$ cat src/rtl/input_capture_mc.sv
// Multi-channel input capture: sync, edge detect, count, timestamp, vld/ack/ovr.
// Ports: i_sysclk/i_sysrst, i_cnt_en, i_clr, i_cap_pin[CH], i_edge_sel[2*CH],
//        i_ack[CH] in; o_ic_flg, o_cap_vld, o_ovr [CH], o_cap_ts, o_cnt_data, o_tb out.
// Optional macro IC_FILTER_EN inserts a FLT_LEN-cycle glitch filter after s1.
module input_capture_mc #(
    parameter int CH      = 4,
    parameter int CNT_W   = 16,
    parameter int TS_W    = 16,
    parameter int FLT_LEN = 3
) (
    input  logic                  i_sysclk,
    input  logic                  i_sysrst,
    input  logic                  i_cnt_en,
    input  logic                  i_clr,
    input  logic [CH-1:0]         i_cap_pin,
    input  logic [2*CH-1:0]       i_edge_sel,
    input  logic [CH-1:0]         i_ack,
    output logic [CH-1:0]         o_ic_flg,
    output logic [CH-1:0]         o_cap_vld,
    output logic [CH-1:0]         o_ovr,
    output logic [CH*TS_W-1:0]    o_cap_ts,
    output logic [CH*CNT_W-1:0]   o_cnt_data,
    output logic [TS_W-1:0]       o_tb
);

    logic [CH-1:0]            s0_q, s1_q, h_q, lvl;
    logic [CH-1:0]            qual;
    logic [CH-1:0]            flg_q, flg_d;
    logic [CH-1:0]            vld_q, vld_d;
    logic [CH-1:0]            ovr_q, ovr_d;
    logic [CH-1:0][TS_W-1:0]  ts_q, ts_d;
    logic [CH-1:0][CNT_W-1:0] cnt_q, cnt_d;
    logic [TS_W-1:0]          tb_q, tb_d;

`ifdef IC_FILTER_EN
    localparam logic [3:0] FLT_CMP = 4'(FLT_LEN);

    logic [CH-1:0]      flt_q, flt_d;
    logic [CH-1:0][3:0] fcnt_q, fcnt_d;

    // fcnt counts consecutive s1 samples that disagree with the
    // filtered level; the level flips on the FLT_LEN-th such sample.
    always_comb begin
        flt_d  = flt_q;
        fcnt_d = fcnt_q;
        for (int n = 0; n < CH; n++) begin
            if (s1_q[n] == flt_q[n]) begin
                fcnt_d[n] = '0;
            end else if (fcnt_q[n] + 4'd1 == FLT_CMP) begin
                flt_d[n]  = s1_q[n];
                fcnt_d[n] = '0;
            end else begin
                fcnt_d[n] = fcnt_q[n] + 4'd1;
            end
        end
    end

    always_ff @(posedge i_sysclk) begin
        if (i_sysrst) begin
            flt_q  <= '0;
            fcnt_q <= '0;
        end else begin
            flt_q  <= flt_d;
            fcnt_q <= fcnt_d;
        end
    end

    assign lvl = flt_q;
`else
    assign lvl = s1_q;
`endif

    // History tracks the level even while disabled, so re-enable
    // never sees a stale edge.
    always_ff @(posedge i_sysclk) begin
        if (i_sysrst) begin
            s0_q <= '0;
            s1_q <= '0;
            h_q  <= '0;
        end else begin
            s0_q <= i_cap_pin;
            s1_q <= s0_q;
            h_q  <= lvl;
        end
    end

    always_comb begin
        qual = '0;
        for (int n = 0; n < CH; n++) begin
            qual[n] = i_cnt_en &
                      ((i_edge_sel[2*n]   &  lvl[n] & ~h_q[n]) |
                       (i_edge_sel[2*n+1] & ~lvl[n] &  h_q[n]));
        end
    end

    always_comb begin
        tb_d  = tb_q;
        cnt_d = cnt_q;
        ts_d  = ts_q;
        vld_d = vld_q;
        ovr_d = ovr_q;
        flg_d = '0;
        if (i_clr) begin
            tb_d  = '0;
            cnt_d = '0;
            vld_d = '0;
            ovr_d = '0;
        end else begin
            if (i_cnt_en) begin
                tb_d = tb_q + TS_W'(1);
            end
            flg_d = qual;
            for (int n = 0; n < CH; n++) begin
                if (qual[n]) begin
                    cnt_d[n] = cnt_q[n] + CNT_W'(1);
                    ts_d[n]  = tb_q;
                    vld_d[n] = 1'b1;
                    // Ack in the capture cycle consumes the old sample.
                    ovr_d[n] = i_ack[n] ? 1'b0 : (vld_q[n] | ovr_q[n]);
                end else if (i_ack[n]) begin
                    vld_d[n] = 1'b0;
                    ovr_d[n] = 1'b0;
                end
            end
        end
    end

    always_ff @(posedge i_sysclk) begin
        if (i_sysrst) begin
            tb_q  <= '0;
            cnt_q <= '0;
            ts_q  <= '0;
            vld_q <= '0;
            ovr_q <= '0;
            flg_q <= '0;
        end else begin
            tb_q  <= tb_d;
            cnt_q <= cnt_d;
            ts_q  <= ts_d;
            vld_q <= vld_d;
            ovr_q <= ovr_d;
            flg_q <= flg_d;
        end
    end

    assign o_ic_flg   = flg_q;
    assign o_cap_vld  = vld_q;
    assign o_ovr      = ovr_q;
    assign o_cap_ts   = ts_q;
    assign o_cnt_data = cnt_q;
    assign o_tb       = tb_q;

endmodule
$ cat config.mk
export PLATFORM = ihp-sg13g2
export DESIGN_NAME = input_capture_mc
export DESIGN_NICKNAME = d
export VERILOG_FILES = /design/src/rtl/input_capture_mc.sv
export SDC_FILE = /design/constraint.sdc
export NUM_CORES = 1
export LEC_CHECK = 0
export ABC_AREA = 1
export BUFFER_PORTS_ARGS = -buffer_cell sg13g2_buf_2
export CORE_ASPECT_RATIO = 0.7
export CORE_MARGIN = 20
export CORE_UTILIZATION = 40
export CTS_CLUSTER_DIAMETER = 150
export DETAILED_ROUTE_END_ITERATION = 6
export PLACE_DENSITY = 0.72
export SYNTH_ARGS = -nofsm -noshare
export SYNTH_HDL_FRONTEND = slang
export SYNTH_SLANG_ARGS = --single-unit
$ cat constraint.sdc
create_clock -name i_sysclk -period 1.38 [get_ports i_sysclk]
set_clock_uncertainty 0.1 [all_clocks]
set_input_delay 0.207 -clock i_sysclk [delete_from_list [all_inputs] [get_ports i_sysclk]]
set_output_delay 0.207 -clock i_sysclk [all_outputs]
set_load 0.1 [all_outputs]
==> results of run 1 <==
## kinds of logic after synthesis
kind of cell           count (synthesis)  share of synthesized area
flip-flops                           168                      0.611
AND/OR/NAND/NOR                      313                      0.195
AO/OA/AOI/OAI                        143                     0.0963
buffers and inverters                178                     0.0973
other                                  1                   0.000539
## power by group through the flow
stage / clock [mW] / sequential [mW] / combinational [mW]
after CTS: 5.17 / 6.70 / 0.501
after detailed placement: 0 / 6.75 / 0.479
after global placement: 0 / 6.75 / 0.473
after floorplan: 0 / 6.92 / 0.177
after global routing: 5.40 / 6.70 / 0.555
final: 5.11 / 6.70 / 0.509
## worst max-delay path: stages, from the launching register on
cell      delay, ns
dfrbpq_2       0.19
inv_2          0.03
nand2_2        0.04
nand2_2        0.03
nor2b_2        0.14
nand4_1        0.18
nor3_2         0.13
nand3_1        0.13
buf_1          0.11
buf_2          0.08
nor2_2         0.05
and2_1         0.11
nor2_2         0.04
nor3_2         0.08
## worst max path at each step
stage | start | to | slack (ns)
finish | h_q[3] | o_cnt_data[61] | -0.18
global route | h_q[3] | o_cnt_data[61] | -0.33
floorplan | o_tb[0] | o_tb[15] | -0.31
CTS | h_q[3] | o_cnt_data[63] | -0.18
global placement | i_edge_sel[7] | o_cnt_data[61] | -0.22
detailed placement | i_edge_sel[7] | o_cnt_data[61] | -0.29
## synthesized netlist by cell type (all sizes together)
master / instances / area (sq um)
a21oi: 66 / 599
and2: 7 / 63.5
buf: 47 / 599
dfrbpq: 168 / 8230
inv: 131 / 713
nand2: 58 / 421
nand2b: 4 / 36.3
nand3: 24 / 218
nand4: 6 / 65.3
nor2: 105 / 766
nor2b: 29 / 278
nor3: 80 / 784
o21ai: 77 / 699
tiehi: 1 / 7.26
## layout by cell type (no fill, tap or decap), types with 11 or more instances in the layout
| cell type | Yosys | final |
|---|---|---|
| nand2_1 | 58 | 44 |
| dfrbpq_2 | 0 | 34 |
| a21oi_1 | 66 | 66 |
| inv_1 | 131 | 127 |
| buf_2 | 0 | 201 |
| buf_4 | 1 | 20 |
| nor2_1 | 104 | 94 |
| buf_1 | 32 | 127 |
| inv_2 | 0 | 11 |
| dfrbpq_1 | 168 | 134 |
| nor3_2 | 8 | 23 |
| nand2_2 | 0 | 14 |
| nor2_2 | 1 | 11 |
| o21ai_1 | 77 | 77 |
| buf_8 | 13 | 38 |
| dlygate4sd3_1 | 0 | 11 |
| nand3_1 | 24 | 24 |
| nor3_1 | 72 | 57 |
| buf_16 | 1 | 16 |
| tiehi | 1 | 168 |
| nor2b_1 | 25 | 24 |
## area by class of cell
class	instances	share of cell area
clock inverters	8	0.00226
repair buffers	360	0.172
inverters	131	0.0383
multi-input cells	456	0.214
flip-flops and latches	168	0.431
tie cells	168	0.0633
clock buffers	53	0.0796
## stage by stage
| stage | total power [mW] | hold slack [ns] |
|---|---|---|
| 2_1_floorplan | 7.10 | 0.146 |
| 3_3_place_gp | 7.23 | 0.148 |
| 3_5_place_dp | 7.23 | 0.150 |
| 4_1_cts | 12.4 | 0.0436 |
| 5_1_grt | 12.7 | 0.0450 |
| 6_report | 12.3 | 0.0452 |
## routing by layer
metal   up-vias  global-route usage  wire [microns]
Metal1     3602                   -               -
Metal2     2752               0.186           15700
Metal3       56               0.135           14100
Metal4        0            0.000712             343
Metal5        -                   0               0
## what timing repair did
action	in CTS	in global routing
cloned	0	0
hold buffers	11	0
endpoints found under the setup margin	24	55
hold endpoints to repair	14	0
resized for setup	12	60
pin swaps	16	21
setup buffers	36	16
==> metrics.md, run 1 <==
| Metric | Value |
|---|---|
| Status | `finished with violations` |
| Failing checks | `fanout limit, setup timing` |
| Setup Viol. Count Final | `19` |
| Die ar. | `0.0502 sq mm` |
| Min setup slack post-route | `-0.179 ns` |
| Clock Sinks | `168` |
| Util after Layout | `0.597` |
| Reg-to-Reg Start | `h_q[3]` |
| DR iter-0 viols | `210` |
| Tcrit/Tclk final | `1.13` |
| # H-tree levels | `5` |
| Maximum VDD drop | `6.46 mV` |
| Crit path kind | `flip-flop to flip-flop` |
| R2R depth | `13` |
| Setup TNS | `-1.43 ns` |
| Register Area | `0.00829 sq mm` |
| Worst Path Required | `1.52 ns` |
| Final hold violation count | `0` |
| Final-layout fill cell count | `1,754` |
| Vias in the first global route | `6,682` |
| GRT Overall Usage | `0.0790` |
| Worst hold path endpoint | `o_tb[0]` |
| Post-Syn Area per Cell | `16.8 sq um` |
| Max-fanout violation count | `1` |
| Int Pwr | `10.3 mW` |
| Sequential area share after synthesis | `0.611` |
| Critical path capture point type | `flip-flop` |
| Count of pins over their slew limit | `0` |
| TritonCTS clock tree | `built` |
| WL final | `30.2 mm` |
| I/O Buffers | `175` |
| Layout area overhead | `42.9%` |
| Routed WL per cell | `22.4 microns` |
| Initial antenna violation count | `0` |
| Slew @ Worst Pin | `0.239 ns` |
| R2R Setup Slk | `-0.18 ns` |
| Clk root buf | `buf_8` |
| WHS Path Cells | `4` |
| Global route overflow | `0` |
| Clock share of power | `0.415` |
| RSZ-0062 raised after global routing | `yes` |
| Setup WS pre-CTS | `-0.287 ns` |
| Inst Count DP | `1,246` |
| Sequential fraction of design power | `0.544` |
| Largest net degree at the start of global routing | `17` |
| HP Start | `i_cnt_en` |
| Hpwl dp | `23.4 mm` |
| # nets final | `1,354` |
| Max-cap violations | `0` |
| Final Wtd Congestion | `0.557` |
| Worst Setup Start Kind | `flip-flop` |
| Cell Area, Synth | `0.0135 sq mm` |
| Tap cell count | `0` |
| Synth Register Bits | `168` |
| Residual DRC | `0` |
| Die W | `259 microns` |
| First-pass GRT wire length | `45.5 mm` |
| Max Clk Rate | `0.641 GHz` |
| IO Pins | `176` |
| Drt first pass iters | `4` |
| Multi-input gate area | `0.00413 sq mm` |
| Via count of the routed design | `6,410` |
| Post-synthesis cell type count | `20` |
| CTS clock-pin slew for the worst setup and hold paths | `0.03 ns` |
| Placed standard-cell area | `0.0171 sq mm` |
| Clock Latency Late Sink | `0.37 ns` |
| Gate power share | `0.041` |
| Worst Hold Class | `input pin to flip-flop` |
| Fin crit period | `1.56 ns` |
| Design Area, Final | `0.0193 sq mm` |
| Final Non-Filler Cells | `1,344` |
| Yosys Warn Count | `1` |
| DR vias/cell | `4.77` |
| Num rows | `39` |
| PwrDens | `640 mW/mm^2` |
| Starting Density | `0.418` |
| Core box area | `0.0323 sq mm` |
| Switch share | `0.164` |
| Share of layout cells above drive strength 1 | `0.279` |
| Deepest clock path buffer count | `3` |
| LEAKAGE | `923 nW` |
| Crit Path Max Fanout | `2` |
| NetSw | `2.02 mW` |
| CP arrival | `1.70 ns` |
| DIE HEIGHT | `194 microns` |
| R2r endpoint | `o_cnt_data[61]` |
| Synth Instances | `803` |
| Post-route ant nets | `0` |
| Worst slew margin | `0.905` |
| ANT cells | `0` |
| Total CTS buffers | `49` |
No activity file was read; power rests on OpenSTA's default activity.
==> run 2: changes to the inputs <==
- GPL_TIMING_DRIVEN: not set -> 0
==> metrics.md, run 2 (synthesis results as in run 1) <==
| Metric | Value |
|---|---|
| Status | `finished with violations` |
| Failing checks | `fanout limit, setup timing` |
| Num rows | `39 (unchanged)` |
| Global routing's busiest layer | `Metal2` |
| Metal3 Use GR | `0.145 (+0.00977)` |
| Design Area, Final | `0.0195 sq mm (+1.0%)` |
| DR iter-0 viols | `275 (+31%)` |
| Commonest non-fill, non-tap cell in the layout | `buf_2` |
| Total CTS buffers | `49 (unchanged)` |
| CP arrival | `1.71 ns (about the same)` |
| Metal2 usage | `0.201 (+0.0143)` |
| Post-route ant nets | `0 (unchanged)` |
| Crit path kind | `flip-flop to flip-flop` |
| # nets final | `1,327 (-2.0%)` |
| Tcrit/Tclk final | `1.14 (+0.0117)` |
| Clock Latency Late Sink | `0.37 ns (about the same)` |
| ANT cells | `0 (unchanged)` |
| Min setup slack post-route | `-0.195 ns (-0.0162 ns)` |
| Tap cell count | `0 (unchanged)` |
| Total Power | `12.3 mW (about the same)` |
| TritonCTS clock tree | `built` |
| Count of pins over their slew limit | `0 (unchanged)` |
| Crit path launch | `h_q[2]` |
| Inst Count DP | `1,174 (-5.8%)` |
| Hold Slack | `0.0354 ns (-0.00984 ns)` |
| Slew @ Worst Pin | `0.264 ns (+0.0244 ns)` |
| Vias in the first global route | `6,586 (-1.4%)` |
| First-pass GRT wire length | `47.8 mm (+5.0%)` |
| Initial antenna violation count | `0 (unchanged)` |
| DR vias/cell | `4.93 (+3.4%)` |
| Worst Hold Class | `input pin to flip-flop` |
| Deepest clock path buffer count | `3 (unchanged)` |
| Setup Viol. Count Final | `25 (+6)` |
| LEAKAGE | `928 nW (+0.58%)` |
| Share of layout cells above drive strength 1 | `0.306 (+0.0274)` |
| Fin crit period | `1.58 ns (+0.0162 ns)` |
| WL final | `33.0 mm (+9.4%)` |
| Die ar. | `0.0502 sq mm (unchanged)` |
| Crit Path Max Fanout | `3 (+1)` |
| HP Start | `i_sysrst` |
| Global route overflow | `0 (unchanged)` |
| Routed WL per cell | `25.1 microns (+12%)` |
| Worst Setup Start Kind | `flip-flop` |
| Final-layout fill cell count | `1,716 (-2.2%)` |
| GRT Overall Usage | `0.0847 (+0.00573)` |
| Worst path max stage delay | `0.19 ns (about the same)` |
| Residual DRC | `0 (unchanged)` |
| Max Clk Rate | `0.635 GHz (-1.0%)` |
| Max-fanout violation count | `1 (unchanged)` |
| Reg-to-Reg Start | `h_q[2]` |
| Critical-path cell list | `inv_2 > nand2_2 > nand2_2 > nor2b_2 > nand4_1 > nor3_2 > nand3_1 > buf_1 > nor2_2 > and2_1 > nor2_2 > nor3_2` |
| RSZ-0062 raised after global routing | `yes` |
| Via count of the routed design | `6,482 (+1.1%)` |
| Largest net degree at the start of global routing | `17 (unchanged)` |
| Final Non-Filler Cells | `1,315 (-2.2%)` |
| Most frequent cells in the layout | `buf_2, tiehi, dfrbpq_1` |
| CTS clock-pin slew for the worst setup and hold paths | `0.03 ns (about the same)` |
| Placed standard-cell area | `0.0166 sq mm (-2.7%)` |
| Hpwl dp | `24.7 mm (+5.5%)` |
| Die W | `259 microns (unchanged)` |
| Final hold violation count | `0 (unchanged)` |
| Drt first pass iters | `4 (unchanged)` |
| # H-tree levels | `5 (unchanged)` |
| Register Area | `0.00829 sq mm (unchanged)` |
| CP max-delay cell | `dfrbpq_2` |
| Maximum VDD drop | `6.22 mV (-3.6%)` |
| Max-cap violations | `0 (unchanged)` |
| Clock Sinks | `168 (unchanged)` |
| Metal4 usage | `0 (-0.000712)` |
| Worst Path Required | `1.51 ns (about the same)` |
| Clk root buf | `buf_8` |
| DIE HEIGHT | `194 microns (unchanged)` |
| I/O Buffers | `173 (-1.1%)` |
| Worst slew margin | `0.895 (-0.00973)` |
| IO Pins | `176 (unchanged)` |
| PwrDens | `634 mW/mm^2 (-0.92%)` |
| Core box area | `0.0323 sq mm (unchanged)` |
| Final Wtd Congestion | `0.555 (-0.47%)` |
| Starting Density | `0.418 (unchanged)` |
| Multi-input gate area | `0.00422 sq mm (+2.3%)` |
| Layout area overhead | `44.4%` |
| Critical path capture point type | `flip-flop` |
==> run 2: changes by cell type in the layout (fill, tap and decap cells not counted), sizes merged <==
| cell | before | now |
|---|---|---|
| buf | 402 | 374 |
| dlygate4sd3 | 11 | 10 |
==> run 2: critical path: cells and delay by family, from the launching register on <==
family	cells	cell delay, ns
flip-flops	1	0.19
AND/OR/NAND/NOR	10	1.00
buffers and inverters	2	0.15
==> run 2: what timing repair did <==
action	in CTS	in global routing
hold buffers	10	0
pin swaps	31	42
resized for setup	45	100
endpoints found under the setup margin	61	93
hold endpoints to repair	16	0
gates cloned	0	0
setup buffers	76	37
==> run 2: stage by stage <==
| step | util | setup slack (ns) | setup TNS, ns |
|---|---|---|---|
| after global routing | 0.603 | -0.330 | -7.17 |
| after floorplan | - | -0.305 | -3.47 |
| final | 0.603 | -0.195 | -2.79 |
| after CTS | 0.581 | -0.195 | -3.00 |
| after global placement | 0.507 | -0.402 | -10.82 |
| after detailed placement | 0.514 | -0.472 | -20.92 |
==> run 2: routing by layer <==
layer / routed length, microns / vias up / share of wire
Metal5: 0 / - / 0
Metal4: 468 / 0 / 0.014
Metal3: 15200 / 94 / 0.46
Metal2: 17300 / 2842 / 0.52
Metal1: - / 3546 / -
==> run 2: power breakdown <==
part / internal (mW) / switching [mW]
sequential: 6.68 / 0.0194
combinational: 0.140 / 0.398
clock: 3.47 / 1.62
total: 10.3 / 2.04
==> run 2: cell type report <==
class                   instances  share of cell area
clock buffers                  51              0.0781
multi-input cells             456               0.217
inverters                     131              0.0387
flip-flops and latches        168               0.426
clock inverters                 8             0.00224
plain buffers                  44              0.0311
tie cells                     168              0.0627
repair buffers                289               0.144
==> run 2: final timing paths <==
check                                 endpoint  slack (ns)  cells past startpoint
worst max-delay path            o_cnt_data[45]       -0.20                     12
worst min-delay path              o_cap_ts[48]        0.04                      4
worst max register to register  o_cnt_data[45]       -0.20                     12
worst min register to register          lvl[3]        0.16                      1
==> run 3: changes to the inputs <==
- CORE_MARGIN: 20 -> not set
==> metrics.md, run 3 (synthesis results as in run 1) <==
| Metric | Value |
|---|---|
| Setup WS pre-CTS | `-0.498 ns (-0.0259 ns)` |
| Fin crit period | `1.63 ns (+0.0549 ns)` |
| Final Wtd Congestion | `0.531 (-4.3%)` |
| R2R depth | `12 (unchanged)` |
| Reg-to-Reg Start | `lvl[2]` |
| Residual DRC | `0 (unchanged)` |
| Crit Path Max Fanout | `4 (+1)` |
| DR iter-0 viols | `284 (+3.3%)` |
| Min setup slack post-route | `-0.250 ns (-0.0549 ns)` |
| Die W | `254 microns (-1.9%)` |
| Max-fanout violation count | `1 (unchanged)` |
| Final-layout fill cell count | `1,790 (+4.3%)` |
| Total CTS buffers | `49 (unchanged)` |
| Setup TNS | `-2.83 ns (-0.0434 ns)` |
| Deepest clock path buffer count | `3 (unchanged)` |
| Tcrit/Tclk final | `1.18 (+0.0398)` |
| Hpwl dp | `23.8 mm (-3.7%)` |
| HP Start | `i_sysrst` |
| GRT Overall Usage | `0.0859 (+0.00121)` |
| First-pass GRT wire length | `47.2 mm (-1.2%)` |
| Max Clk Rate | `0.613 GHz (-3.4%)` |
| Starting Density | `0.407 (-0.0104)` |
| Clk root buf | `buf_8` |
| Worst Path Required | `1.52 ns (about the same)` |
| DR vias/cell | `4.90 (-0.61%)` |
| Share of layout cells above drive strength 1 | `0.317 (+0.0108)` |
| Register Area | `0.00829 sq mm (unchanged)` |
| Most frequent cells in the layout | `buf_2, tiehi, dfrbpq_1` |
| ANT cells | `0 (unchanged)` |
| PwrDens | `627 mW/mm^2 (-1.1%)` |
| Critical path capture point type | `flip-flop` |
| Tap cell count | `0 (unchanged)` |
| Via count of the routed design | `6,516 (+0.52%)` |
| Maximum VDD drop | `11.2 mV (+80%)` |
| # nets final | `1,341 (+1.1%)` |
| Placed standard-cell area | `0.0166 sq mm (unchanged)` |
| R2r endpoint | `o_cnt_data[47]` |
| # H-tree levels | `5 (unchanged)` |
| Design Area, Final | `0.0196 sq mm (+0.83%)` |
| Core box area | `0.0331 sq mm (+2.6%)` |
| Num rows | `40 (+2.6%)` |
| R2R Setup Slk | `-0.25 ns (-0.05 ns)` |
| Routed wl Metal3 | `14.7 mm (-3.4%)` |
| Metal4 routed WL | `552 microns (+18%)` |
| CTS clock-pin slew for the worst setup and hold paths | `0.03 ns (about the same)` |
| IO Pins | `176 (unchanged)` |
| Crit path kind | `flip-flop to flip-flop` |
| Multi-input gate area | `0.00424 sq mm (+0.30%)` |
| Status | `finished with violations` |
| Failing checks | `fanout limit, setup timing` |
| Worst hold path endpoint | `s0_q[3]` |
| WL final | `31.8 mm (-3.5%)` |
| Initial antenna violation count | `0 (unchanged)` |
| LEAKAGE | `969 nW (+4.4%)` |
| Drt first pass iters | `4 (unchanged)` |
| Count of pins over their slew limit | `0 (unchanged)` |
| RSZ-0062 raised after global routing | `yes` |
| Vias in the first global route | `6,733 (+2.2%)` |
| Worst slew margin | `0.884 (-0.0109)` |
| Global route overflow | `0 (unchanged)` |
| I/O Buffers | `173 (unchanged)` |
| CP arrival | `1.77 ns (+0.06 ns)` |
| Worst Hold Class | `input pin to flip-flop` |
| Clock Latency Late Sink | `0.37 ns (about the same)` |
| Largest net degree at the start of global routing | `17 (unchanged)` |
| Setup Viol. Count Final | `26 (+4.0%)` |
| Routed WL per cell | `23.9 microns (-4.6%)` |
| Commonest non-fill, non-tap cell in the layout | `buf_2` |
| TritonCTS clock tree | `built` |
| Layout area overhead | `45.6%` |
| Worst Setup Start Kind | `flip-flop` |
| Util after Layout | `0.593 (-0.0102)` |
| Die ar. | `0.0480 sq mm (-4.5%)` |
| Post-route ant nets | `0 (unchanged)` |
| Max-cap violations | `0 (unchanged)` |
| DIE HEIGHT | `189 microns (-2.6%)` |
| WHS Path Cells | `3 (-1)` |
| Final hold violation count | `0 (unchanged)` |
| DRT Metal2 WL | `16.6 mm (-4.3%)` |
| Slew @ Worst Pin | `0.291 ns (+0.0274 ns)` |
| Clock Sinks | `168 (unchanged)` |
==> run 3: routing by layer <==
metal | share of wire | up-vias | track usage
Metal3 | 0.46 | 90 | 0.149
Metal4 | 0.017 | 2 | 0
Metal5 | 0.00066 | - | 0
Metal1 | - | 3578 | -
Metal2 | 0.52 | 2846 | 0.200
==> run 3: cell type report <==
cell class              count  share of cell area
flip-flops and latches    168               0.423
multi-input cells         456               0.216
repair buffers            305               0.151
clock buffers              52              0.0778
tie cells                 168              0.0622
inverters                 131              0.0391
plain buffers              42              0.0291
clock inverters             8             0.00222
==> run 3: report_power, final <==
part	internal, mW	switching (mW)
clock network	3.48	1.59
logic	0.142	0.396
registers	6.68	0.0206
total	10.3	2.00
==> run 3: worst max-delay path: stages (launching register included) <==
cell and delay [ns]:
dfrbpq_1 0.19, inv_1 0.05, nand2_1 0.05, nand2_2 0.05
nor2b_2 0.10, nand4_1 0.21, nor3_2 0.13, nand3_1 0.11
buf_4 0.11, nor3_2 0.16, nand2_2 0.09, nand2b_1 0.04
nor2b_2 0.10
==> run 3: per-stage QoR <==
step	power, mW	std cells	hold slack (ns)
global placement	7.21	1143	0.147
global route	12.6	1330	0.0735
CTS	12.3	1302	0.0545
detailed placement	7.23	1174	0.151
finish	12.3	1330	0.0505
floorplan	7.10	970	0.146
==> run 3: worst max-delay path by stage <==
stage	cells after the start	slack [ns]	end	startpoint
after global placement	12	-0.42	o_cnt_data[63]	i_edge_sel[7]
after global routing	12	-0.36	o_cnt_data[47]	lvl[2]
after detailed placement	12	-0.50	o_cnt_data[63]	i_edge_sel[7]
after floorplan	10	-0.31	o_tb[15]	o_tb[0]
after CTS	13	-0.24	o_cnt_data[61]	h_q[3]
final	12	-0.25	o_cnt_data[47]	lvl[2]
==> run 3: what timing repair did <==
action	in CTS	in global routing
setup buffers	62	80
resized for setup	40	125
hold buffers	11	0
pin swaps	38	45
gates cloned	0	0
setup endpoints to repair	57	105
hold endpoints to repair	17	0
